--- src/rtl/ara_eoc_if.sv ---
// Snooped memory write-path request bus; the monitor only ever observes it via the slave modport.
interface ara_eoc_if #(
  parameter int unsigned AddrWidth = 64,
  parameter int unsigned DataWidth = 64
);
  logic                   req_valid;
  logic                   req_ready;
  logic                   req_we;
  logic [AddrWidth-1:0]   req_addr;
  logic [DataWidth-1:0]   req_wdata;
  logic [DataWidth/8-1:0] req_be;

  modport master (
    output req_valid, req_we, req_addr, req_wdata, req_be,
    input  req_ready
  );

  modport slave (
    input req_valid, req_ready, req_we, req_addr, req_wdata, req_be
  );
endinterface

--- src/rtl/ara_eoc_monitor.sv ---
// End-of-computation snoop: latches the tohost exit word and times the vector runtime window.
// Registered outputs, one cycle after the firing edge; ARA_EOC_WATCHDOG_EN adds a timeout that forces exit.
module ara_eoc_monitor #(
  parameter int unsigned AddrWidth     = 64,
  parameter int unsigned DataWidth     = 64,
  parameter logic [63:0] ToHostAddr    = 64'h0000_0000_8000_1000,
  parameter logic [63:0] TimerAddr     = 64'h0000_0000_8000_1008,
  parameter logic [63:0] TimeoutCycles = 64'd10_000_000
) (
  input  logic        clk_i,
  input  logic        rst_i,
  ara_eoc_if.slave    req,
  output logic [63:0] exit_o,
  output logic [63:0] runtime_o,
  output logic        runtime_valid_o,
  output logic        timing_o
);

  typedef enum logic [1:0] {IDLE, TIMING, DONE} state_e;

  localparam logic [63:0] AllOnes = '1;

  state_e      state_q, state_d;
  logic [63:0] cnt_q, cnt_d;
  logic [63:0] staging_q, staging_d;
  logic [63:0] exit_q, exit_d;
  logic [63:0] runtime_q, runtime_d;
  logic        runtime_valid_q, runtime_valid_d;
  logic        timing_q, timing_d;

  logic        fire, hit_tohost, hit_timer;
  logic [63:0] lane_data;
  logic [7:0]  lane_be;
  logic [63:0] tohost_merged, timer_bytes, cnt_inc;
  logic        timer_nz, done_store, wd_expire;
  logic [63:0] wd_exit;
  logic        unused_addr_lsbs;

  assign fire       = req.req_valid & req.req_ready & req.req_we;
  assign hit_tohost = fire && (req.req_addr[AddrWidth-1:3] == ToHostAddr[AddrWidth-1:3]);
  assign hit_timer  = fire && (req.req_addr[AddrWidth-1:3] == TimerAddr[AddrWidth-1:3]);
  assign unused_addr_lsbs = ^req.req_addr[2:0];

  generate
    if (DataWidth == 64) begin : g_single_lane
      assign lane_data = req.req_wdata;
      assign lane_be   = req.req_be;
    end else begin : g_multi_lane
      localparam int unsigned LaneIdxW = $clog2(DataWidth / 64);
      logic [LaneIdxW-1:0] lane_idx;
      assign lane_idx  = req.req_addr[LaneIdxW+2:3];
      assign lane_data = req.req_wdata[lane_idx*64 +: 64];
      assign lane_be   = req.req_be[lane_idx*8 +: 8];
    end
  endgenerate

  // Tohost merges into staging; the timer value only sees strobed bytes.
  always_comb begin
    tohost_merged = staging_q;
    timer_bytes   = '0;
    for (int i = 0; i < 8; i++) begin
      if (lane_be[i]) begin
        tohost_merged[i*8 +: 8] = lane_data[i*8 +: 8];
        timer_bytes[i*8 +: 8]   = lane_data[i*8 +: 8];
      end
    end
  end

  assign timer_nz   = |timer_bytes;
  assign done_store = hit_tohost & tohost_merged[0];
  assign cnt_inc    = (cnt_q == AllOnes) ? cnt_q : cnt_q + 64'd1;

`ifdef ARA_EOC_WATCHDOG_EN
  logic [63:0] wd_cnt_q, wd_cnt_d;
  assign wd_cnt_d  = (wd_cnt_q == AllOnes) ? wd_cnt_q : wd_cnt_q + 64'd1;
  assign wd_expire = (wd_cnt_q >= TimeoutCycles);
  assign wd_exit   = {63'h7FFF_DEAD, 1'b1};
`else
  logic [63:0] unused_timeout;
  assign unused_timeout = TimeoutCycles;
  assign wd_expire      = 1'b0;
  assign wd_exit        = '0;
`endif

  always_comb begin
    state_d         = state_q;
    cnt_d           = cnt_q;
    staging_d       = staging_q;
    exit_d          = exit_q;
    runtime_d       = runtime_q;
    runtime_valid_d = runtime_valid_q;
    if (state_q != DONE) begin
      if (hit_tohost) staging_d = tohost_merged;
      if (state_q == TIMING) cnt_d = cnt_inc;
      // A done store wins over a watchdog expiry in the same cycle.
      if (done_store || wd_expire) begin
        state_d = DONE;
        exit_d  = done_store ? tohost_merged : wd_exit;
        if (state_q == TIMING) begin
          runtime_d       = cnt_inc;
          runtime_valid_d = 1'b1;
        end
      end else if (hit_timer && timer_nz) begin
        state_d = TIMING;
        cnt_d   = '0;
        if (state_q == IDLE) runtime_valid_d = 1'b0;
      end else if (hit_timer && state_q == TIMING) begin
        state_d         = IDLE;
        runtime_d       = cnt_inc;
        runtime_valid_d = 1'b1;
      end
    end
    timing_d = (state_d == TIMING);
  end

  always_ff @(posedge clk_i) begin
    if (rst_i) begin
      state_q         <= IDLE;
      cnt_q           <= '0;
      staging_q       <= '0;
      exit_q          <= '0;
      runtime_q       <= '0;
      runtime_valid_q <= 1'b0;
      timing_q        <= 1'b0;
`ifdef ARA_EOC_WATCHDOG_EN
      wd_cnt_q        <= '0;
`endif
    end else begin
      state_q         <= state_d;
      cnt_q           <= cnt_d;
      staging_q       <= staging_d;
      exit_q          <= exit_d;
      runtime_q       <= runtime_d;
      runtime_valid_q <= runtime_valid_d;
      timing_q        <= timing_d;
`ifdef ARA_EOC_WATCHDOG_EN
      wd_cnt_q        <= wd_cnt_d;
`endif
    end
  end

  assign exit_o          = exit_q;
  assign runtime_o       = runtime_q;
  assign runtime_valid_o = runtime_valid_q;
  assign timing_o        = timing_q;

endmodule

--- src/flat_wrapper.sv ---
// flat-port wrapper written by rule: the top's interface ports become plain ports
module ara_eoc_monitor_flat 
#(
  parameter int unsigned AddrWidth     = 64,
  parameter int unsigned DataWidth     = 64,
  parameter logic [63:0] ToHostAddr    = 64'h0000_0000_8000_1000,
  parameter logic [63:0] TimerAddr     = 64'h0000_0000_8000_1008,
  parameter logic [63:0] TimeoutCycles = 64'd10_000_000
)
  (clk_i, rst_i, exit_o, runtime_o, runtime_valid_o, timing_o, req_req_valid, req_req_ready, req_req_we, req_req_addr, req_req_wdata, req_req_be);
  ara_eoc_if #(.AddrWidth(AddrWidth), .DataWidth(DataWidth)) req_i ();
  input  logic clk_i;
  input  logic rst_i;
  output logic [63:0] exit_o;
  output logic [63:0] runtime_o;
  output logic runtime_valid_o;
  output logic timing_o;
  input wire logic [$bits(req_i.req_valid)-1:0] req_req_valid;
  input wire logic [$bits(req_i.req_ready)-1:0] req_req_ready;
  input wire logic [$bits(req_i.req_we)-1:0] req_req_we;
  input wire logic [$bits(req_i.req_addr)-1:0] req_req_addr;
  input wire logic [$bits(req_i.req_wdata)-1:0] req_req_wdata;
  input wire logic [$bits(req_i.req_be)-1:0] req_req_be;
  assign req_i.req_valid = req_req_valid;
  assign req_i.req_ready = req_req_ready;
  assign req_i.req_we = req_req_we;
  assign req_i.req_addr = req_req_addr;
  assign req_i.req_wdata = req_req_wdata;
  assign req_i.req_be = req_req_be;
  ara_eoc_monitor #(.AddrWidth(AddrWidth), .DataWidth(DataWidth), .ToHostAddr(ToHostAddr), .TimerAddr(TimerAddr), .TimeoutCycles(TimeoutCycles)) u_core (.clk_i(clk_i), .rst_i(rst_i), .req(req_i), .exit_o(exit_o), .runtime_o(runtime_o), .runtime_valid_o(runtime_valid_o), .timing_o(timing_o));
endmodule
--- config.mk ---
export PLATFORM = asap7
export DESIGN_NAME = ara_eoc_monitor_flat
export DESIGN_NICKNAME = d
export VERILOG_FILES = /design/src/rtl/ara_eoc_if.sv /design/src/rtl/ara_eoc_monitor.sv /design/src/flat_wrapper.sv
export SDC_FILE = /design/constraint.sdc
export NUM_CORES = 1
export LEC_CHECK = 0
export ABC_AREA = 1
export BUFFER_PORTS_ARGS = -buffer_cell BUFx4_ASAP7_75t_R
export CORE_MARGIN = 0.75
export CORE_UTILIZATION = 51
export CORNER = BC
export CTS_CLUSTER_SIZE = 25
export DETAILED_ROUTE_END_ITERATION = 6
export HOLD_SLACK_MARGIN = 5.0
export PLACE_DENSITY = 0.74
export SYNTH_ARGS = -nofsm -noshare
export SYNTH_HDL_FRONTEND = slang
export SYNTH_SLANG_ARGS = --single-unit
export TNS_END_PERCENT = 10
--- constraint.sdc ---
# times in ps, capacitances in fF
create_clock -name clk_i -period 450 [get_ports clk_i]
set_input_delay 45 -clock clk_i [delete_from_list [all_inputs] [get_ports clk_i]]
set_output_delay 45 -clock clk_i [all_outputs]
set_load 0.5 [all_outputs]
==> flow_summary.toml, run 1 <==
[critical_path]
path_delay_family = "simple AND/OR/NAND/NOR gates"
crit_fanout = 24
cp.arrival_ps = 404
path_buf_inv = 0
path_cells = "NOR2x2 > NAND2x1 > NOR2x2 > NAND2x2 > NOR2x2 > NAND2x2 > NOR2x2 > NOR2x1 > XOR2x2 > AND3x1 > NOR2x1"
cp_slowest_cell = "DFFHQNx1"
path_common_cell = "NOR2x2"
critical_path_class = "flop to flop"
start_kind = "flop"
critPathCaptureType = "flop"
cpPeakStageDelay_ps = 63
worstPathRequired_ps = 525
ff2ff_setup_slack_ps = 121

[logic_synthesis]
netlist_area_um2 = 220
synthArstFlopShare_pct = 0
yosysMostFrequentCell = "NOR2x1"
yosysWarnings = 1
synth.yosys.seq_area_share_pct = 34.4
synth_top_area_share_pct = 34.4
avgSynthCellArea_um2 = 0.121
synth_nets = 1960
ys_top_cells_by_count = "NOR2x1, INVx1, DFFHQNx1"
ys_top_cells_by_area = "DFFHQNx1, NOR2x1, OAI21x1"
synth_ff_type = "DFFHQNx1"
synth_seq_cells = 260
ys_types = 37
synth_top_area_cell = "DFFHQNx1"
synthCells = 1819

[sta]
fmax_ghz = 3.04
finalCriticalPeriod_ps = 329
clock_skew_ps = 6.43
fin_crit_sh_pct = 73.1
max_slew_margin_pct = 34.2
finalSetupViolations = 0
final_max_slew_viol_count = 0
worst_pin_slew_ps = 211
worst_slack_ps = 121
setup_tns_ps = 0
hold-worst-slack_ps = 13.1
hold_viol = 0
rsz0062_at_grt = "false"

[clocking]
cts_tree = "built"
htree_levels = 1
path_clk_slew_ps = 12
insertion_delay_ps = 78
post_cts_resized = 0
numCtsBuffers = 31
clkSinkCount = 260
clk_path_buf_depth = 3
cts_hold_buf = 0
cts_setup_buffers = 0
cts-root-buf = "BUFx4"

[power]
p_per_area_mw_per_mm2 = 7180
ir_worst_vdd_mv = 2.76
finalPower_mw = 1.83
p_leak_nw = 161

[floorplanning]
top_level_ports = 271
die_w_um = 22.3
core-area_um2 = 426
die_y_um = 22.3
dieArea_um2 = 497
initial_utilization_pct = 51.8
fp-row-count = 76

[cells_and_area]
stdcell_area_um2 = 256
area_growth_pct = 15.9
nets = 2196
antennaDiodeCount = 0
drive_gt1_share_pct = 24.9

[drt]
wl_per_cell_um = 2.01
drc = 0
wl_m2_mm = 1.76
drt_iter0_drc = 229
drtAntennaViolNets = 0
via_per_inst = 6.81
wl_m4_um = 392
vias = 15200
firstDrtPassIters = 4
wl_m3_mm = 2.17
wl_mm = 4.49

[placed_design]
place_ws_ps = 104
portBuffers = 267
placed_area_um2 = 247
dp_hpwl_mm = 3.34
place.gp.congestion = 0.592

[global_routing]
grt_usage_pct = 10.9
grt_pass1_wl_mm = 7.29
grt_overflow = 0
grt_max_degree = 63
grt_pass1_vias = 15200

[job]
maxCapViolations = 0

[run_status]
outcome = "finished clean"

[min_path]
hp-class = "input port to flop"
==> final cells by class <==
cell class                      count  area, um^2
Timing Repair Buffer              291        29.9
Sequential cell                   260        75.8
Inverter                          293        12.9
Multi-Input combinational cell   1178         124
Clock buffer                       54        8.35
Tap cell                          152        4.43
Clock inverter                      1      0.0729
Fill cell                        2330         170
==> report_power, final <==
part / switching [mW] / internal [mW] / total, mW
Sequential: 0.000363 / 0.872 / 0.873
Combinational: 0.0937 / 0.0763 / 0.170
Clock: 0.323 / 0.468 / 0.791
==> logic make-up after synthesis <==
group | after synthesis | share of synthesized area, %
DFF | 260 | 34.4
xor gates and xnor gates | 35 | 2.60
AOI/OAI and AO/OA | 478 | 25.3
buffers and inverters | 381 | 9.44
and+or+nand+nor | 665 | 28.2
==> sequential cells by signal (all words and copies together) (netlist names) <==
signal,flops
u_core.cnt_q,64
u_core.exit_o,64
u_core.runtime_o,64
u_core.staging_q,64
u_core.state_q,2
u_core.runtime_valid_o,1
u_core.timing_o,1
==> metrics by stage <==
stage               util, %  std cells
floorplan                 -       1819
global placement       58.1       2174
detailed placement     58.1       2174
CTS                    60.1       2229
global route           60.1       2229
finish                 60.1       2229
==> metal layers <==
| metal | vias up | share of wire [%] | GRT usage [%] |
|---|---|---|---|
| M1 | 6211 | - | - |
| M2 | 8033 | 39 | 24.9 |
| M3 | 728 | 48 | 22.3 |
| M4 | 214 | 8.7 | 3.03 |
| M5 | 0 | 3.7 | 2.61 |
| M6 | 0 | 0 | 0 |
| M7 | - | 0 | 0 |
==> worst paths after layout <==
check | cells after the start | from | end
setup reg to reg | 11 | u_core.cnt_q[4]$_SDFFE_PP0P_ | u_core.runtime_o[21]$_SDFFE_PP0P_
setup / recovery | 11 | u_core.cnt_q[4]$_SDFFE_PP0P_ | u_core.runtime_o[21]$_SDFFE_PP0P_
hold / removal | 2 | rst_i | u_core.cnt_q[14]$_SDFFE_PP0P_
hold reg to reg | 1 | u_core.staging_q[5]$_SDFFE_PP0P_ | u_core.staging_q[5]$_SDFFE_PP0P_
==> placed cells by master (no fill, tap or decap), drive strengths merged, types with 4 or more instances in the layout <==
master,synthesis,final
NOR3,6,6
AND2,89,89
NOR2,375,375
DFFHQN,260,260
OAI21,172,172
OR2,6,6
AND3,23,23
BUF,88,345
AO21,91,91
XOR2,31,31
NAND2,125,125
AOI22,62,62
AND4,6,6
OR4,14,14
OA21,9,9
AOI21,125,125
XNOR2,4,4
AOI211,19,19
INV,293,294
NAND3,17,17
Power figures use the tool's default switching activity.
==> run 2, diff against run 1 <==
Settings changed: PLACE_DENSITY 0.74 to 0.77.
Clock period 450 ps to 265 ps, I/O delays scaled along.
==> run 2 against run 1 <==
  * First-iteration DRC count up 7.0%
  * Non-clock buffer count up 155
  * Clock power up 78%
  * Via count up 5.9%
  * Critical path type unchanged
  * Critical endpoint is now u_core.cnt_q[7]$_SDFFE_PP0P_
  * Largest cell class unchanged
  * Largest power group unchanged
==> flow_summary.toml, run 2 (synthesis gave the netlist of run 1 again) <==
[min_path]
hp-class = "input port to flop"
hold_end = "u_core.cnt_q[11]$_SDFFE_PP0P_"
hp-start = "rst_i"
worstHoldPathCells = 4

[floorplanning]
die_y_um = 22.3
top_level_ports = 271
initial_utilization_pct = 51.8
dieArea_um2 = 497
fp-row-count = 76
core-area_um2 = 426
die_w_um = 22.3

[global_routing]
grt_usage_pct = 11.6
grt_max_degree = 49
grt_overflow = 0
grt_pass1_vias = 16000
grt_pass1_wl_mm = 7.66

[sta]
worst_pin_slew_ps = 120
final_max_slew_viol_count = 0
max_slew_margin_pct = 62.6
setup_tns_ps = 0
fin_crit_sh_pct = 98.5
finalSetupViolations = 0
hold_viol = 0
clock_skew_ps = 5.67
finalCriticalPeriod_ps = 261
fmax_ghz = 3.83
rsz0062_at_grt = "true"

[cells_and_area]
final_common_cell = "NOR2x1"
nets = 2354
area_growth_pct = 22.6
antennaDiodeCount = 0
n_fill_cell = 2196
layout_common_cells = "NOR2x1, INVx1, BUFx4, DFFHQNx1, OAI21x1"
drive_gt1_share_pct = 30.5
stdcell_area_um2 = 270

[clocking]
cts-root-buf = "BUFx4"
cts_tree = "built"
clk_path_buf_depth = 3
clkSinkCount = 260
numCtsBuffers = 34
htree_levels = 2
insertion_delay_ps = 74
path_clk_slew_ps = 12

[critical_path]
start_kind = "flop"
cpPeakStageDelay_ps = 48
critical_path_class = "flop to flop"
r2r_start = "u_core.cnt_q[24]$_SDFFE_PP0P_"
crit_fanout = 6
path_buf_inv = 2
worstPathRequired_ps = 324
path_delay_family = "simple AND/OR/NAND/NOR gates"
path_cells = "NOR2x2 > NAND2x1 > NOR2x1 > NAND2x1 > NOR2x2 > BUFx3 > NAND3x1 > BUFx3 > AND2x2 > XNOR2x2 > NOR2x1 > AOI211x1"
critPathCaptureType = "flop"
cp.arrival_ps = 320
r2r_end = "u_core.cnt_q[7]$_SDFFE_PP0P_"
ff2ff_setup_slack_ps = 4
cp_slowest_cell = "DFFHQNx1"
r2r_cells = 12

[drt]
drt_iter0_drc = 245
firstDrtPassIters = 4
drtAntennaViolNets = 0
wl_per_cell_um = 1.98
vias = 16100
via_per_inst = 6.73
drc = 0
wl_mm = 4.73

[placed_design]
dp_hpwl_mm = 3.56
place.gp.congestion = 0.592
portBuffers = 267
placed_area_um2 = 256

[power]
p_leak_nw = 180
combPwrFrac_pct = 9.9
p_int_mw = 2.46
ir_worst_vdd_mv = 5.28
p_per_area_mw_per_mm2 = 11900
p_sw_uw = 751
clockPowerShare_pct = 44.0
sw_frac_of_total_pct = 23.4
pwr-share-seq_pct = 46.1

[run_status]
outcome = "finished clean"

[job]
maxCapViolations = 0
## run 2: cell types whose count changed in the layout (fill, tap and decap cells not counted)
cell      previous run  this run
DFFHQNx1           260       259
BUFx3               15        89
BUFx8               28        29
NAND2x1            119       117
BUFx12               5         6
BUFx2               10        73
NAND2x2              6         8
INVx6                0         1
DFFHQNx2             0         1
INVx3                2         7
BUFx4              270       272
BUFx4f               7         4
BUFx6f               9        25
BUFx24               1         2
## run 2: power by group through the flow
stage	Clock, mW	Combinational [mW]	Sequential [mW]
3_5_place_dp	0	0.295	1.53
6_report	1.41	0.317	1.48
3_3_place_gp	0	0.293	1.53
5_1_grt	1.48	0.329	1.48
4_1_cts	1.43	0.316	1.48
2_1_floorplan	0	0.193	1.53
## run 2: worst min-delay path: stages
cell and delay (ps):
BUFx2 10, BUFx4 18, BUFx6f 25, AOI21x1 10
## run 2: how the worst max path moves through the flow
stage,startpoint,slack (ps),endpoint,cells after the start
2_1_floorplan,u_core.cnt_q[0]$_SDFFE_PP0P_,4,u_core.runtime_o[17]$_SDFFE_PP0P_,12
3_3_place_gp,req_req_addr[10],2,u_core.exit_o[15]$_SDFFE_PP0P_,13
3_5_place_dp,u_core.cnt_q[33]$_SDFFE_PP0P_,1,u_core.runtime_o[12]$_SDFFE_PP0P_,11
4_1_cts,u_core.cnt_q[33]$_SDFFE_PP0P_,0.8,u_core.cnt_q[42]$_SDFFE_PP0P_,11
5_1_grt,u_core.cnt_q[24]$_SDFFE_PP0P_,-3,u_core.cnt_q[16]$_SDFFE_PP0P_,12
6_report,u_core.cnt_q[24]$_SDFFE_PP0P_,4,u_core.cnt_q[7]$_SDFFE_PP0P_,12
## run 2: metrics by stage
step	hold slack, ps	setup WS [ps]	utilization, %	power [mW]	std cells
6_report	7.23	3.91	63.5	3.21	2390
5_1_grt	5.62	-3.46	63.5	3.29	2390
4_1_cts	5.63	0.758	63.3	3.23	2383
3_5_place_dp	36.3	1.31	60.1	1.82	2258
3_3_place_gp	35.9	2.20	60.1	1.82	2258
2_1_floorplan	35.2	3.82	-	1.72	1819
## run 2: what timing repair did
action | in CTS | in global routing
endpoints found under the setup margin | 0 | 44
setup buffers | 0 | 7
gates resized for setup | 0 | 3
endpoints found under the hold margin | 152 | 0
hold buffers | 64 | 0
## run 2: layout make-up
| class | count | area (um^2) | share of cell area (%) |
|---|---|---|---|
| well taps | 152 | 4.43 | 1.64 |
| clock buffers | 54 | 8.54 | 3.16 |
| repair buffers | 446 | 43.8 | 16.2 |
| inverters | 293 | 12.9 | 4.78 |
| multi-input cells | 1178 | 124 | 46.0 |
| clock inverters | 7 | 0.554 | 0.205 |
| flip-flops and latches | 260 | 75.8 | 28.1 |
## run 2: metal layers
layer / track usage, % / routed length (um)
M4: 2.97 / 424
M7: 0 / 0
M6: 0.188 / 8
M5: 3.14 / 177
M3: 23.6 / 2330
M2: 26.3 / 1790
==> run 3, diff against run 2 <==
Settings changed: CORE_UTILIZATION 51 to 30, PLACE_DENSITY 0.77 to default.
==> run 3 against run 2 <==
  * Fmax grew 1.4%
  * Final cell count rose by 1.0%
  * Global-route usage is 4.1 points lower
  * Critical path type unchanged
  * Highest routed layer unchanged
==> flow_summary.toml, run 3 (synthesis gave the netlist of run 1 again) <==
[sta]
clock_skew_ps = 8.45
hold_viol = 0
hold-worst-slack_ps = 8.86
fin_crit_sh_pct = 97.1
fmax_ghz = 3.88
max_slew_margin_pct = 60.6
finalCriticalPeriod_ps = 257
final_max_slew_viol_count = 0
worst_pin_slew_ps = 126
setup_tns_ps = 0
finalSetupViolations = 0
rsz0062_at_grt = "true"

[clocking]
clk_path_buf_depth = 3
htree_levels = 1
numCtsBuffers = 17
clkSinkCount = 260
insertion_delay_ps = 70
cts_tree = "built"
cts-root-buf = "BUFx8"
path_clk_slew_ps = 15

[min_path]
hp-class = "input port to flop"
hp-start = "req_req_be[7]"
worstHoldPathCells = 5
hold_end = "u_core.staging_q[63]$_SDFFE_PP0P_"

[floorplanning]
fp-row-count = 100
die_y_um = 28.6
dieArea_um2 = 818
core-area_um2 = 730
top_level_ports = 271
initial_utilization_pct = 30.2
die_w_um = 28.6

[critical_path]
cpPeakStageDelay_ps = 44
r2r_end = "u_core.cnt_q[24]$_SDFFE_PP0P_"
start_kind = "flop"
cp.arrival_ps = 317
path_cells = "NOR2x1 > NAND2x1 > NOR2x2 > NAND2x2 > NOR2x2 > BUFx3 > NAND3x1 > BUFx3 > BUFx3 > AND3x1 > NOR2x1 > OAI21x1 > AOI21x1"
critical_path_class = "flop to flop"
ff2ff_setup_slack_ps = 8
crit_fanout = 6
r2r_cells = 13
critPathCaptureType = "flop"
cp_slowest_cell = "DFFHQNx1"
r2r_start = "u_core.cnt_q[12]$_SDFFE_PP0P_"
worstPathRequired_ps = 325
path_common_cell = "BUFx3"

[cells_and_area]
drive_gt1_share_pct = 28.1
final_cells = 2414
nets = 2293
n_fill_cell = 3525
final_common_cell = "NOR2x1"
antennaDiodeCount = 0
final_core_util_pct = 36.8
area_growth_pct = 21.9
layout_common_cells = "NOR2x1, INVx1, BUFx4, DFFHQNx1, OAI21x1"

[global_routing]
grt_overflow = 0
grt_pass1_vias = 15400
grt_usage_pct = 7.41
grt_max_degree = 49
grt_pass1_wl_mm = 7.99

[drt]
firstDrtPassIters = 4
drtAntennaViolNets = 0
wl_per_cell_um = 2.11
drc = 0
drt_iter0_drc = 158
wl_mm = 5.10
via_per_inst = 6.50
vias = 15700

[power]
finalPower_mw = 3.07
p_per_area_mw_per_mm2 = 11400
ir_worst_vdd_mv = 6.99
p_leak_nw = 177

[run_status]
outcome = "finished clean"

[placed_design]
dpl.cell_count = 2339
place.gp.congestion = 0.564
dp_hpwl_mm = 3.93
portBuffers = 267

[job]
maxCapViolations = 0
==> run 3: changes by cell type in the layout (fill, tap and decap cells not counted), sizes merged <==
cell	before	now
CKINVDC	0	1
BUF	500	423
INV	300	301
==> run 3: area by class of cell <==
class                           count  area [um^2]  area share [%]
Timing Repair Buffer              402         41.3            15.4
Clock buffer                       21         5.83            2.17
Tap cell                          251         7.32            2.72
Sequential cell                   260         75.8            28.2
Clock inverter                      9         1.33           0.494
Multi-Input combinational cell   1178          124            46.2
Inverter                          293         12.9            4.80
==> run 3: what timing repair did <==
item,4_1_cts,5_1_grt
setup endpoints to repair,0,22
hold endpoints to repair,65,0
hold buffers,37,0
setup buffers,0,8
gates resized for setup,0,5
==> run 3: metrics by stage <==
| step | area, um^2 | setup WS [ps] |
|---|---|---|
| 2_1_floorplan | 220 | 3.82 |
| 3_3_place_gp | 258 | 4.68 |
| 3_5_place_dp | 258 | 3.58 |
| 4_1_cts | 268 | 2.90 |
| 5_1_grt | 269 | -2.28 |
| 6_report | 269 | 7.60 |
==> run 3: power breakdown <==
| group | leakage, nW | internal (mW) | switching (mW) |
|---|---|---|---|
| Combinational | 127 | 0.146 | 0.167 |
| Clock | 6.80 | 0.655 | 0.619 |
| Sequential | 42.9 | 1.48 | 0.000618 |
==> run 3: how the worst max path moves through the flow <==
| stage | slack, ps | end | start | cells past startpoint |
|---|---|---|---|---|
| floorplan | 4 | u_core.runtime_o[17]$_SDFFE_PP0P_ | u_core.cnt_q[0]$_SDFFE_PP0P_ | 12 |
| global placement | 5 | u_core.runtime_o[44]$_SDFFE_PP0P_ | u_core.cnt_q[8]$_SDFFE_PP0P_ | 12 |
| detailed placement | 4 | u_core.runtime_o[44]$_SDFFE_PP0P_ | u_core.cnt_q[8]$_SDFFE_PP0P_ | 12 |
| CTS | 3 | u_core.cnt_q[16]$_SDFFE_PP0P_ | u_core.cnt_q[8]$_SDFFE_PP0P_ | 12 |
| global route | -2 | u_core.cnt_q[7]$_SDFFE_PP0P_ | u_core.cnt_q[12]$_SDFFE_PP0P_ | 12 |
| finish | 8 | u_core.cnt_q[24]$_SDFFE_PP0P_ | u_core.cnt_q[12]$_SDFFE_PP0P_ | 13 |
==> run 3: critical path, delay by kind of cell, from the launching register on <==
| family | cells | cell delay [ps] |
|---|---|---|
| AO/OA/AOI/OAI | 2 | 21 |
| buffers and inverters | 3 | 58 |
| flip-flops | 1 | 44 |
| AND/OR/NAND/NOR | 8 | 122 |
==> run 3: metal layers <==
metal | wire length [um] | track usage (%) | vias to the layer above
M3 | 2410 | 14.9 | 711
M4 | 400 | 2.16 | 172
M6 | 1 | 0 | 0
M1 | - | - | 6393
M5 | 147 | 1.19 | 2
M2 | 2140 | 17.7 | 8414
M7 | 0 | 0 | -
